===== config.mk =====
export PLATFORM = ihp-sg13g2
export DESIGN_NAME = avalon_displays7seg_regs_flat
export DESIGN_NICKNAME = d
export VERILOG_FILES = /design/src/rtl/avalon_displays7seg_regs_if.sv /design/src/rtl/avalon_displays7seg_regs.sv /design/src/flat_wrapper.sv
export SDC_FILE = /design/constraint.sdc
export NUM_CORES = 1
export LEC_CHECK = 0
export BUFFER_PORTS_ARGS = -buffer_cell sg13g2_buf_2
export CAP_MARGIN = 20
export CORE_MARGIN = 20
export CORE_UTILIZATION = 54
export DETAILED_ROUTE_END_ITERATION = 7
export PLACE_DENSITY = 0.94
export SLEW_MARGIN = 40
export SYNTH_ARGS = -nofsm -noshare
export SYNTH_HDL_FRONTEND = slang
export SYNTH_SLANG_ARGS = --single-unit

===== constraint.sdc =====
create_clock -name clk -period 3.1 [get_ports clk]
set_input_delay 0.62 -clock clk [delete_from_list [all_inputs] [get_ports clk]]
set_output_delay 0.62 -clock clk [all_outputs]
set_load 0.01 [all_outputs]

===== src/rtl/avalon_displays7seg_regs_if.sv =====
// rtl/avalon_displays7seg_regs_if.sv - Avalon-MM slave bus bundle for the 7-segment register file
interface avalon_displays7seg_regs_if;
  logic [1:0]  address;
  logic        write;
  logic [31:0] writedata;
  logic [3:0]  byteenable;
  logic        read;
  logic [31:0] readdata;

  modport master (
    output address,
    output write,
    output writedata,
    output byteenable,
    output read,
    input  readdata
  );

  modport slave (
    input  address,
    input  write,
    input  writedata,
    input  byteenable,
    input  read,
    output readdata
  );
endinterface


===== src/rtl/avalon_displays7seg_regs.sv =====
// rtl/avalon_displays7seg_regs.sv - digit value/enable/blink registers and blink prescaler for displays7seg
module avalon_displays7seg_regs #(
  parameter int NDIGITS   = 6,
  parameter int BLINK_DIV = 25000000
) (
  input  logic                     clk,
  input  logic                     reset,
  avalon_displays7seg_regs_if.slave bus,
  output logic [4*NDIGITS-1:0]     hex_value,
  output logic [NDIGITS-1:0]       digit_on
);

  localparam int DW    = 4 * NDIGITS;
  localparam int CNT_W = $clog2(BLINK_DIV);

  localparam logic [1:0] ADDR_DATA   = 2'd0;
  localparam logic [1:0] ADDR_ENABLE = 2'd1;
  localparam logic [1:0] ADDR_BLINK  = 2'd2;
  localparam logic [1:0] ADDR_CTRL   = 2'd3;

  logic [DW-1:0]      data_q;
  logic [NDIGITS-1:0] enable_q;
  logic [NDIGITS-1:0] blink_q;
  logic [1:0]         ctrl_q;      // [0] global enable, [1] blink run
  logic [CNT_W-1:0]   cnt_q;
  logic               phase_q;
  logic [31:0]        readdata_q;

  logic [31:0] lane_mask;
  logic [31:0] sel_old;
  logic [31:0] merged;
  logic        unused_merged;

  // Zero-extended view of the addressed register and its byte-lane merge with writedata.
  always_comb begin
    lane_mask = {{8{bus.byteenable[3]}}, {8{bus.byteenable[2]}},
                 {8{bus.byteenable[1]}}, {8{bus.byteenable[0]}}};
    sel_old = 32'd0;
    case (bus.address)
      ADDR_DATA:   sel_old = 32'(data_q);
      ADDR_ENABLE: sel_old = 32'(enable_q);
      ADDR_BLINK:  sel_old = 32'(blink_q);
      default:     sel_old = 32'(ctrl_q);
    endcase
    merged = (sel_old & ~lane_mask) | (bus.writedata & lane_mask);
  end

  // Bits above each register's width are simply dropped on write.
  assign unused_merged = ^merged;

  // Register writes; the read path captures the pre-write value on the same edge.
  always_ff @(posedge clk or posedge reset) begin
    if (reset) begin
      data_q     <= '0;
      enable_q   <= '1;
      blink_q    <= '0;
      ctrl_q     <= 2'b01;
      readdata_q <= 32'd0;
    end else begin
      if (bus.read) begin
        readdata_q <= sel_old;
      end
      if (bus.write) begin
        case (bus.address)
          ADDR_DATA:   data_q   <= merged[DW-1:0];
          ADDR_ENABLE: enable_q <= merged[NDIGITS-1:0];
          ADDR_BLINK:  blink_q  <= merged[NDIGITS-1:0];
          default:     ctrl_q   <= merged[1:0];
        endcase
      end
    end
  end

  // Blink prescaler: held at zero while stopped, so a fresh start always begins at cnt=0, phase=0.
  always_ff @(posedge clk or posedge reset) begin
    if (reset) begin
      cnt_q   <= '0;
      phase_q <= 1'b0;
    end else if (!ctrl_q[1]) begin
      cnt_q   <= '0;
      phase_q <= 1'b0;
    end else if (cnt_q == CNT_W'(BLINK_DIV - 1)) begin
      cnt_q   <= '0;
      phase_q <= ~phase_q;
    end else begin
      cnt_q   <= cnt_q + 1'b1;
    end
  end

  assign bus.readdata = readdata_q;
  assign hex_value    = data_q;
  assign digit_on     = {NDIGITS{ctrl_q[0]}} & enable_q &
                        ~(blink_q & {NDIGITS{ctrl_q[1] & phase_q}});

endmodule


===== src/flat_wrapper.sv =====
// flat-port wrapper written by rule: the top's interface ports become plain ports
module avalon_displays7seg_regs_flat 
#(
  parameter int NDIGITS   = 6,
  parameter int BLINK_DIV = 25000000
)
  (clk, reset, hex_value, digit_on, bus_address, bus_write, bus_writedata, bus_byteenable, bus_read, bus_readdata);
  avalon_displays7seg_regs_if bus_i ();
  input  logic clk;
  input  logic reset;
  output logic [4*NDIGITS-1:0] hex_value;
  output logic [NDIGITS-1:0] digit_on;
  input wire logic [$bits(bus_i.address)-1:0] bus_address;
  input wire logic [$bits(bus_i.write)-1:0] bus_write;
  input wire logic [$bits(bus_i.writedata)-1:0] bus_writedata;
  input wire logic [$bits(bus_i.byteenable)-1:0] bus_byteenable;
  input wire logic [$bits(bus_i.read)-1:0] bus_read;
  output wire logic [$bits(bus_i.readdata)-1:0] bus_readdata;
  assign bus_i.address = bus_address;
  assign bus_i.write = bus_write;
  assign bus_i.writedata = bus_writedata;
  assign bus_i.byteenable = bus_byteenable;
  assign bus_i.read = bus_read;
  assign bus_readdata = bus_i.readdata;
  avalon_displays7seg_regs #(.NDIGITS(NDIGITS), .BLINK_DIV(BLINK_DIV)) u_core (.clk(clk), .reset(reset), .bus(bus_i), .hex_value(hex_value), .digit_on(digit_on));
endmodule

==> summary.txt, run 1 <==
Setup WS post-layout: 1470 ps
largest net degree at the start of global routing: 17
sequential share of the synthesized area: 59.5%
H-tree levels: 4
Worst setup SP type: flip-flop
final-report hold violation count: 0
Worst Skew: 11.9 ps
pre-CTS setup slack: 1450 ps
crit path max fanout: 6
TritonCTS Buffers: 17
commonest non-fill, non-tap cell in the layout: dfrbpq_1
post-cts sizing count: 0
number of global-route vias before repair: 3085
pwr/cell area: 336 mW/mm^2
fin. max-slew vios: 0
fin cells: 477
Placed Instances: 452
area grow syn2layout: 17.2%
CP Data Required Time: 2480 ps
setup bufs post-CTS: 0
WL/cell: 29.5 um
Synth Instances: 358
Core ar.: 0.0127 mm^2
# rows: 29
Synth area leader: dfrbpq_1
GP Congestion: 0.571
worst hold path type: flip-flop to flip-flop
register area: 0.00431 mm^2
CTS clock-pin slew for the worst setup and hold paths: 40 ps
fmax: 0.612 GHz
total of max-cap violations: 0
WL Metal2: 8040 um
RSZ-0062 raised after global routing: false
Metal3 routed WL: 5710 um
IO buf count: 86
setup_tns: 0 ps
Top FF cell, synth: dfrbpq_1
Final Routed Wirelength: 14100 um
initial core utilization: 57.1%
grt ovf: 0
Peak VDD IR: 2.87 mV
hold_ws: 297 ps
Static Leak: 325 nW
CP endpoint kind: output pin
Die Area: 0.0243 mm^2
synthesis-stage register bit count: 88
num tapcells: 0
Worst Tran Pin Value: 359 ps
Root Driver: buf_4
first-pass GRT wire length: 21500 um
DRC violations left: 0
die span in y: 156 um
violated checks: max-fanout violations
Cell Area, Synth: 0.00725 mm^2
Slew headroom: 85.7%
Metal4 routed WL: 333 um
period utilisation layout: 52.7%
ratio of cells with drive above 1 in the final layout: 22.2%
Yosys top cell area share: 59.5%
vias: 3017
status: finished with violations
Critical Path AT: 1010 ps
most frequent cells in the layout: dfrbpq_1 (88), buf_2 (86), mux2_1 (43), inv_1 (37), buf_1 (26)
Routed Antenna Nets: 0
mean area per synthesized cell: 20.2 um^2
synth warn: 1
Yosys cell types: 26
width of the chip: 156 um
max-fanout violation count: 1
TritonCTS clock tree: built
Worst Path Class, Setup: flip-flop to output pin
Via-to-Cell Ratio: 6.32
Synth area leaders: dfrbpq_1 (59%), mux2_1 (11%), a22oi_1 (2.7%), xor2_1 (2.6%), xnor2_1 (2.4%)
Multi-input gate area: 0.00256 mm^2
Fillers: 547
Pre-antenna DRT Iters: 4
nets: 513
Period minus WS final: 1630 ps
Clock Latency Late Sink: 340 ps
antenna violations before repair: 0
CTS Sinks: 88
clk buf depth: 2
initial DRC count: 208
HPWL after DPL: 10900 um
final number of setup-violating endpoints: 0
CTS Hold Bufs: 0
ant diodes: 0
I/O pin count: 104
total track usage: 8.01%
cell families (layout without fill, tap and decap cells):
family                    after synthesis  in the layout  synth area share, %
and+or+nand+nor                       106            106                 13.2
DFF                                    88             88                 59.5
buffers and inverters                  54            166                 5.06
muxes                                  45             45                 11.8
AOI/OAI and AO/OA                      39             39                 5.32
xor gates and xnor gates               25             25                 5.01
other                                   1              8                0.100
layer usage:
metal	share of wire (%)	vias up	GRT usage [%]
Metal4	2.4	0	0.0380
Metal5	0	-	0
Metal1	-	1504	-
Metal3	41	80	11.7
Metal2	57	1433	21.5
power breakdown:
part | switching [W] | internal [W]
sequential | 0.0000804 | 0.00174
combinational | 0.000170 | 0.000182
clock | 0.000285 | 0.000397
total | 0.000536 | 0.00232
synthesized netlist by cell type (6+ instances only):
cell and number:
a22oi_1 18, o21ai_1 15, or2_1 8, xor2_1 13
inv_1 29, nand3_1 7, buf_1 19, nand2_1 22
mux2_1 43, xnor2_1 12, nand4_1 13, and2_1 19
a21oi_1 6, nor2_1 17, dfrbpq_1 88
through the flow:
stage	area [um^2]	utilization [%]	power, W
CTS	8490	67.0	0.00287
detailed placement	8060	63.5	0.00219
floorplan	7300	-	0.00201
global route	8490	67.0	0.00295
finish	8490	67.0	0.00286
global placement	8060	63.5	0.00217
critical path, cell delays in order, from the launching register on:
cell and delay [ps]:
dfrbpq_1 210, and2_1 220, a21oi_1 140, buf_2 110
layout make-up:
class | count | share of cell area [%]
inverter | 29 | 1.86
timing repair buffer | 112 | 11.4
multi-input combinational | 215 | 30.2
tie | 8 | 0.684
clock buffer | 17 | 4.61
clock inverter | 8 | 0.513
sequential | 88 | 50.8
final timing paths:
path	depth (start not counted)	slack (ps)	from	to
worst min-delay path	2	300	u_core.enable_q[0]	u_core.enable_q[0]
max in group asynchronous	5	1790	reset	u_core.cnt_q[21]
min in group asynchronous	2	570	reset	u_core.cnt_q[9]
worst max register to register	6	1500	u_core.cnt_q[11]	u_core.cnt_q[14]
worst max-delay path	3	1470	u_core.ctrl_q[1]	digit_on[5]
worst min register to register	2	300	u_core.enable_q[0]	u_core.enable_q[0]
sequential cells by signal (all words and copies together) (netlist names):
signal and count:
u_core.cnt_q 25, u_core.bus.readdata 24, u_core.enable_q 6, u_core.phase_q 1
u_core.hex_value 24, u_core.blink_q 6, u_core.ctrl_q 2
Power figures use the tool's default switching activity.
==> inputs of run 2 (changes only) <==
- ABC_AREA: not set -> 1
- CORE_UTILIZATION: 54 -> 49
- PLACE_DENSITY: 0.94 -> 0.9
- clock period: 3.1 -> 1.35 ns (I/O delays scaled with it)
==> summary.txt, run 2 <==
status: finished with violations
violated checks: max-fanout violations, negative setup slack
top cells by count, synth: dfrbpq_1 (88), inv_1 (63), nor2_1 (55), nor3_1 (48), a21oi_1 (36)
worst r2r path cells: 11
Pre-antenna DRT Iters: 4
most common cell in the netlist: dfrbpq_1
Fillers: 721
xor/xnor share of the synthesized area: 0%
CTS Sinks: 88
final-report hold violation count: 0
vias: 3890
H-tree levels: 4
pre-CTS setup slack: -131 ps
IO buf count: 86
Metal3 routed WL: 6370 um
Setup WS post-layout: -191 ps
Static Leak: 409 nW
mean area per synthesized cell: 16.4 um^2
Top FF cell, synth: dfrbpq_1
mux share of post-synthesis cell area: 1.69%
width of the chip: 164 um
Synth area leaders: dfrbpq_1 (57%), nor3_1 (5.8%), nor2_1 (5.3%), inv_1 (4.6%), a21oi_1 (4.3%)
Cell Area, Synth: 0.00753 mm^2
worst path bufs/invs: 0
Synth area leader: dfrbpq_1
final number of setup-violating endpoints: 10
TritonCTS clock tree: built
synthesis-stage register bit count: 88
fmax: 0.649 GHz
Synth Instances: 459
Routed Antenna Nets: 0
Slew headroom: 90.3%
max-fanout violation count: 1
CP peak stage delay: 200 ps
fin. max-slew vios: 0
number of global-route vias before repair: 3892
GP Congestion: 0.525
largest family of logic cells by synthesized area: simple AND/OR/NAND/NOR gates
post-synthesis compound-gate area fraction: 12.8%
RSZ-0062 raised after global routing: true
end point of the worst hold path: u_core.bus.readdata[5]
Yosys top cell area share: 57.3%
max reg flops: 25
hold path startpoint: bus_read
crit path max-delay cell type: dfrbpq_2
Final Routed Wirelength: 16400 um
CP endpoint kind: flip-flop
sequential share of the synthesized area: 57.3%
antenna violations before repair: 0
Biggest register: u_core.cnt_q
# rows: 32
total of max-cap violations: 0
I/O pin count: 104
most frequent cells in the layout: buf_2 (96), dfrbpq_1 (84), buf_1 (69), inv_1 (67), nor2_1 (50)
CTS clock-pin slew for the worst setup and hold paths: 30 ps
Via-to-Cell Ratio: 6.14
Critical Path Most Common Cell: nor3_2
grt ovf: 0
pwr/cell area: 687 mW/mm^2
Worst Path Class, Setup: flip-flop to flip-flop
crit path max fanout: 3
DRC violations left: 0
largest net degree at the start of global routing: 17
Core ar.: 0.0149 mm^2
Period minus WS final: 1540 ps
clk buf depth: 2
ant diodes: 0
simple-gate share of the synthesized area: 21.3%
CP Cell Sequence: nand2_2, nor3_2, nand4_1, nor3_2, nand3_1, nor3_2, nand3_1, nor3_2, nand3_1, nand2_1, nor2_2
reg-to-reg critical path startpoint: u_core.cnt_q[0]
Metal4 routed WL: 895 um
CTS Hold Bufs: 0
Worst setup SP type: flip-flop
delay-heaviest family, CP: simple AND/OR/NAND/NOR gates
Critical Path AT: 1750 ps
Worst Tran Pin Value: 242 ps
fin cells: 634
hold depth: 2
period utilisation layout: 114%
Die Area: 0.0269 mm^2
die span in y: 164 um
total track usage: 8.36%
Clock Latency Late Sink: 330 ps
initial core utilization: 50.5%
CP Data Required Time: 1560 ps
Placed Instances: 599
Yosys cell types: 20
num tapcells: 0
TritonCTS Buffers: 17
Worst Skew: 4.17 ps
WL/cell: 25.9 um
area grow syn2layout: 24.2%
first-pass GRT wire length: 25400 um
nets: 670
ratio of cells with drive above 1 in the final layout: 24.0%
Peak VDD IR: 9.24 mV
Root Driver: buf_4
R2R Setup Slk: -190 ps
WL Metal2: 9150 um
worst hold path type: primary input to flip-flop
worst reg2reg endpoint: u_core.cnt_q[23]
synth warn: 1
commonest non-fill, non-tap cell in the layout: buf_2
HPWL after DPL: 12600 um
initial DRC count: 291
## run 2: changes by cell type in the layout (fill, tap and decap cells not counted), sizes merged, moves of 7 or more
cell and change:
xnor2 -12, or2 -8, buf +55, a21o +19, nand3 +23, a21oi +30, nor3 +53, mux2 -36
xor2 -13, inv +34, nand4 -7, and2 -19, nor2 +39
## run 2: routing by layer
| metal | global-route usage [%] | part of all wire [%] |
|---|---|---|
| Metal5 | 0 | 0 |
| Metal4 | 0.291 | 5.5 |
| Metal3 | 11.9 | 39 |
| Metal2 | 22.5 | 56 |
## run 2: how the worst max path moves through the flow
stage / endpoint / startpoint / slack, ps / depth (start not counted)
after global placement: u_core.cnt_q[22] / u_core.cnt_q[2] / -60 / 12
after detailed placement: u_core.cnt_q[20] / u_core.cnt_q[2] / -130 / 11
after global routing: u_core.cnt_q[23] / u_core.cnt_q[0] / -300 / 11
final: u_core.cnt_q[23] / u_core.cnt_q[0] / -190 / 11
after floorplan: u_core.cnt_q[22] / u_core.cnt_q[2] / -80 / 11
after CTS: u_core.cnt_q[23] / u_core.cnt_q[2] / -130 / 11
## run 2: area by class of cell
cell class,count,area (um^2),share of cell area (%)
multi-input cells,283,2790,29.8
clock inverters,8,43.5,0.465
repair buffers,167,1400,15.0
flip-flops and latches,88,4320,46.2
tie cells,8,58.1,0.621
clock buffers,17,392,4.19
inverters,63,350,3.74
## run 2: logic make-up (layout without fill, tap and decap cells)
| family | count (synthesis) | after routing |
|---|---|---|
| AOI/OAI and AO/OA | 92 | 92 |
| buffers and inverters | 87 | 255 |
| DFF | 88 | 88 |
| muxes | 7 | 7 |
| other | 1 | 8 |
| and+or+nand+nor | 184 | 184 |
## run 2: stage by stage
stage | hold WS (ps) | power, W | util [%] | area (um^2) | setup TNS [ps]
2_1_floorplan | 248 | 0.00446 | - | 7580 | -323
3_3_place_gp | 282 | 0.00483 | 58.5 | 8730 | -302
3_5_place_dp | 287 | 0.00488 | 58.5 | 8730 | -950
4_1_cts | 103 | 0.00644 | 62.3 | 9300 | -984
5_1_grt | 96.5 | 0.00667 | 62.7 | 9360 | -2650
6_report | 123 | 0.00643 | 62.7 | 9360 | -1440
## run 2: where the power goes
part,internal [W],switching (W)
clock network,0.000910,0.000653
registers,0.00390,0.000161
logic,0.000352,0.000454
## run 2: worst reg2reg max path, stage by stage, from the launching register on
cell	delay, ps
dfrbpq_2	200
nand2_2	60
nor3_2	100
nand4_1	180
nor3_2	130
nand3_1	130
nor3_2	100
nand3_1	160
nor3_2	140
nand3_1	120
nand2_1	70
nor2_2	40
## run 2: timing repair
item | CTS | global route
pin swaps | 2 | 6
setup buffers | 11 | 7
hold endpoints to repair | 0 | 0
setup endpoints to repair | 16 | 18
resized for setup | 10 | 18
==> inputs of run 3 (changes only) <==
- CORE_UTILIZATION: 49 -> 58
- PLACE_DENSITY: 0.9 -> 0.95
- clock period: 1.35 -> 1.8 ns (I/O delays scaled with it)
==> summary.txt, run 3 (synthesis gave the netlist of run 2 again) <==
ant diodes: 0
total track usage: 9.75%
total of max-cap violations: 0
Placed Instances: 577
vias: 4115
Core ar.: 0.0125 mm^2
worst hold path type: primary input to flip-flop
Peak VDD IR: 4.55 mV
final-report hold violation count: 0
Slew headroom: 87.6%
status: finished with violations
largest net degree at the start of global routing: 17
CP Cell Sequence: nand2_2, nor3_2, nand4_1, nor3_2, nand3_1, nor3_2, nand3_1, nor3_2, nand3_1, nand2_1, nor2_1
HPWL after DPL: 12400 um
switching share of total power: 20.4%
grt ovf: 0
Root Driver: buf_4
# rows: 29
CP peak stage delay: 220 ps
num tapcells: 0
I/O pin count: 104
GP Congestion: 0.563
Static Leak: 282 nW
antenna violations before repair: 0
Critical Path AT: 1940 ps
CP Launch Point: u_core.cnt_q[1]
CP endpoint kind: flip-flop
commonest non-fill, non-tap cell in the layout: buf_2
Period minus WS final: 1710 ps
width of the chip: 154 um
clock share of power: 24.6%
worst r2r path cells: 11
R2R Setup Slk: 90 ps
initial core utilization: 60.4%
period utilisation layout: 95.2%
Worst Path Class, Setup: flip-flop to flip-flop
worst reg2reg endpoint: u_core.cnt_q[20]
Clock Latency Late Sink: 340 ps
initial DRC count: 312
H-tree levels: 4
violated checks: max-fanout violations
Critical Path Most Common Cell: nor3_2
CP Data Required Time: 2020 ps
crit path max-delay cell type: dfrbpq_1
pwr/cell area: 534 mW/mm^2
first-pass GRT wire length: 26500 um
Worst Tran Pin Value: 310 ps
WL/cell: 28.4 um
CTS Sinks: 88
worst path bufs/invs: 0
clk buf depth: 2
fmax: 0.583 GHz
Pre-antenna DRT Iters: 4
delay-heaviest family, CP: simple AND/OR/NAND/NOR gates
Worst Skew: 5.63 ps
setup_tns: 0 ps
area grow syn2layout: 20.5%
Routed Antenna Nets: 0
Worst setup SP type: flip-flop
crit path max fanout: 4
Biggest register: u_core.cnt_q
number of global-route vias before repair: 3948
max reg flops: 25
WP depth: 11
P_sw: 0.000989 W
final number of setup-violating endpoints: 0
die span in y: 154 um
Die Area: 0.0237 mm^2
CP endpoint: u_core.cnt_q[20]
IO buf count: 86
ratio of cells with drive above 1 in the final layout: 19.6%
Via-to-Cell Ratio: 6.71
reg-to-reg critical path startpoint: u_core.cnt_q[1]
max-fanout violation count: 1
TritonCTS clock tree: built
Final Routed Wirelength: 17400 um
CTS clock-pin slew for the worst setup and hold paths: 40 ps
Pint: 0.00386 W
TritonCTS Buffers: 17
most frequent cells in the layout: buf_2 (89), dfrbpq_1 (87), inv_1 (70), buf_1 (57), nor2_1 (54)
DRC violations left: 0
fin cells: 613
Sequential Power Share: 63.0%
Comb pwr share: 12.4%
fin. max-slew vios: 0
nets: 649
run 3: changes by cell type in the layout (fill, tap and decap cells not counted), sizes merged:
cell  delta
buf     -21
run 3: metrics by stage:
stage | setup slack [ps] | total power [W] | hold WS, ps | utilization (%) | cell area (um^2)
finish | 85.7 | 0.00485 | 233 | 72.8 | 9070
global route | -29.3 | 0.00499 | 209 | 72.8 | 9070
CTS | 116 | 0.00483 | 221 | 72.0 | 8980
detailed placement | 137 | 0.00365 | 282 | 68.5 | 8550
global placement | 219 | 0.00361 | 272 | 68.5 | 8550
floorplan | 364 | 0.00334 | 260 | - | 7580
run 3: repair_timing:
action | 4_1_cts | 5_1_grt
gates resized for setup | 0 | 4
setup endpoints to repair | 0 | 5
setup buffers | 0 | 11
hold buffers | 0 | 0
run 3: worst min path at each step:
stage	from	endpoint	slack, ps	depth (start not counted)
final	bus_read	u_core.bus.readdata[5]	230	2
after global routing	reset	u_core.cnt_q[15]	210	2
after CTS	bus_writedata[7]	u_core.hex_value[7]	220	3
after detailed placement	u_core.cnt_q[0]	u_core.cnt_q[0]	280	1
after global placement	u_core.cnt_q[0]	u_core.cnt_q[0]	270	1
after floorplan	u_core.cnt_q[0]	u_core.cnt_q[0]	260	1
run 3: per-layer routing:
| layer | track usage, % | share of wire, % | routed length [um] | vias to the layer above |
|---|---|---|---|---|
| Metal3 | 13.7 | 40 | 7050 | 234 |
| Metal4 | 0.755 | 7.6 | 1320 | 8 |
| Metal2 | 26.2 | 52 | 9000 | 1959 |
| Metal5 | 0 | 0.28 | 49 | - |
| Metal1 | - | - | - | 1914 |
run 3: worst register-to-register path: cells and delay by family (launching register included):
kind | cells | stage delay (ps)
flops | 1 | 220
simple gates | 11 | 1390
run 3: power groups by stage:
| stage | Combinational [W] | Sequential [W] | Clock (W) |
|---|---|---|---|
| finish | 0.000602 | 0.00306 | 0.00119 |
| global route | 0.000656 | 0.00307 | 0.00127 |
| CTS | 0.000594 | 0.00305 | 0.00119 |
| detailed placement | 0.000582 | 0.00306 | 0 |
| global placement | 0.000554 | 0.00305 | 0 |
| floorplan | 0.000277 | 0.00306 | 0 |
run 3: area by class of cell:
type | count | area [um^2]
Tie cell | 8 | 58.1
Clock inverter | 8 | 43.5
Fill cell | 485 | 3400
Multi-Input combinational cell | 283 | 2700
Clock buffer | 17 | 392
Sequential cell | 88 | 4310
Timing Repair Buffer | 146 | 1220
Inverter | 63 | 345
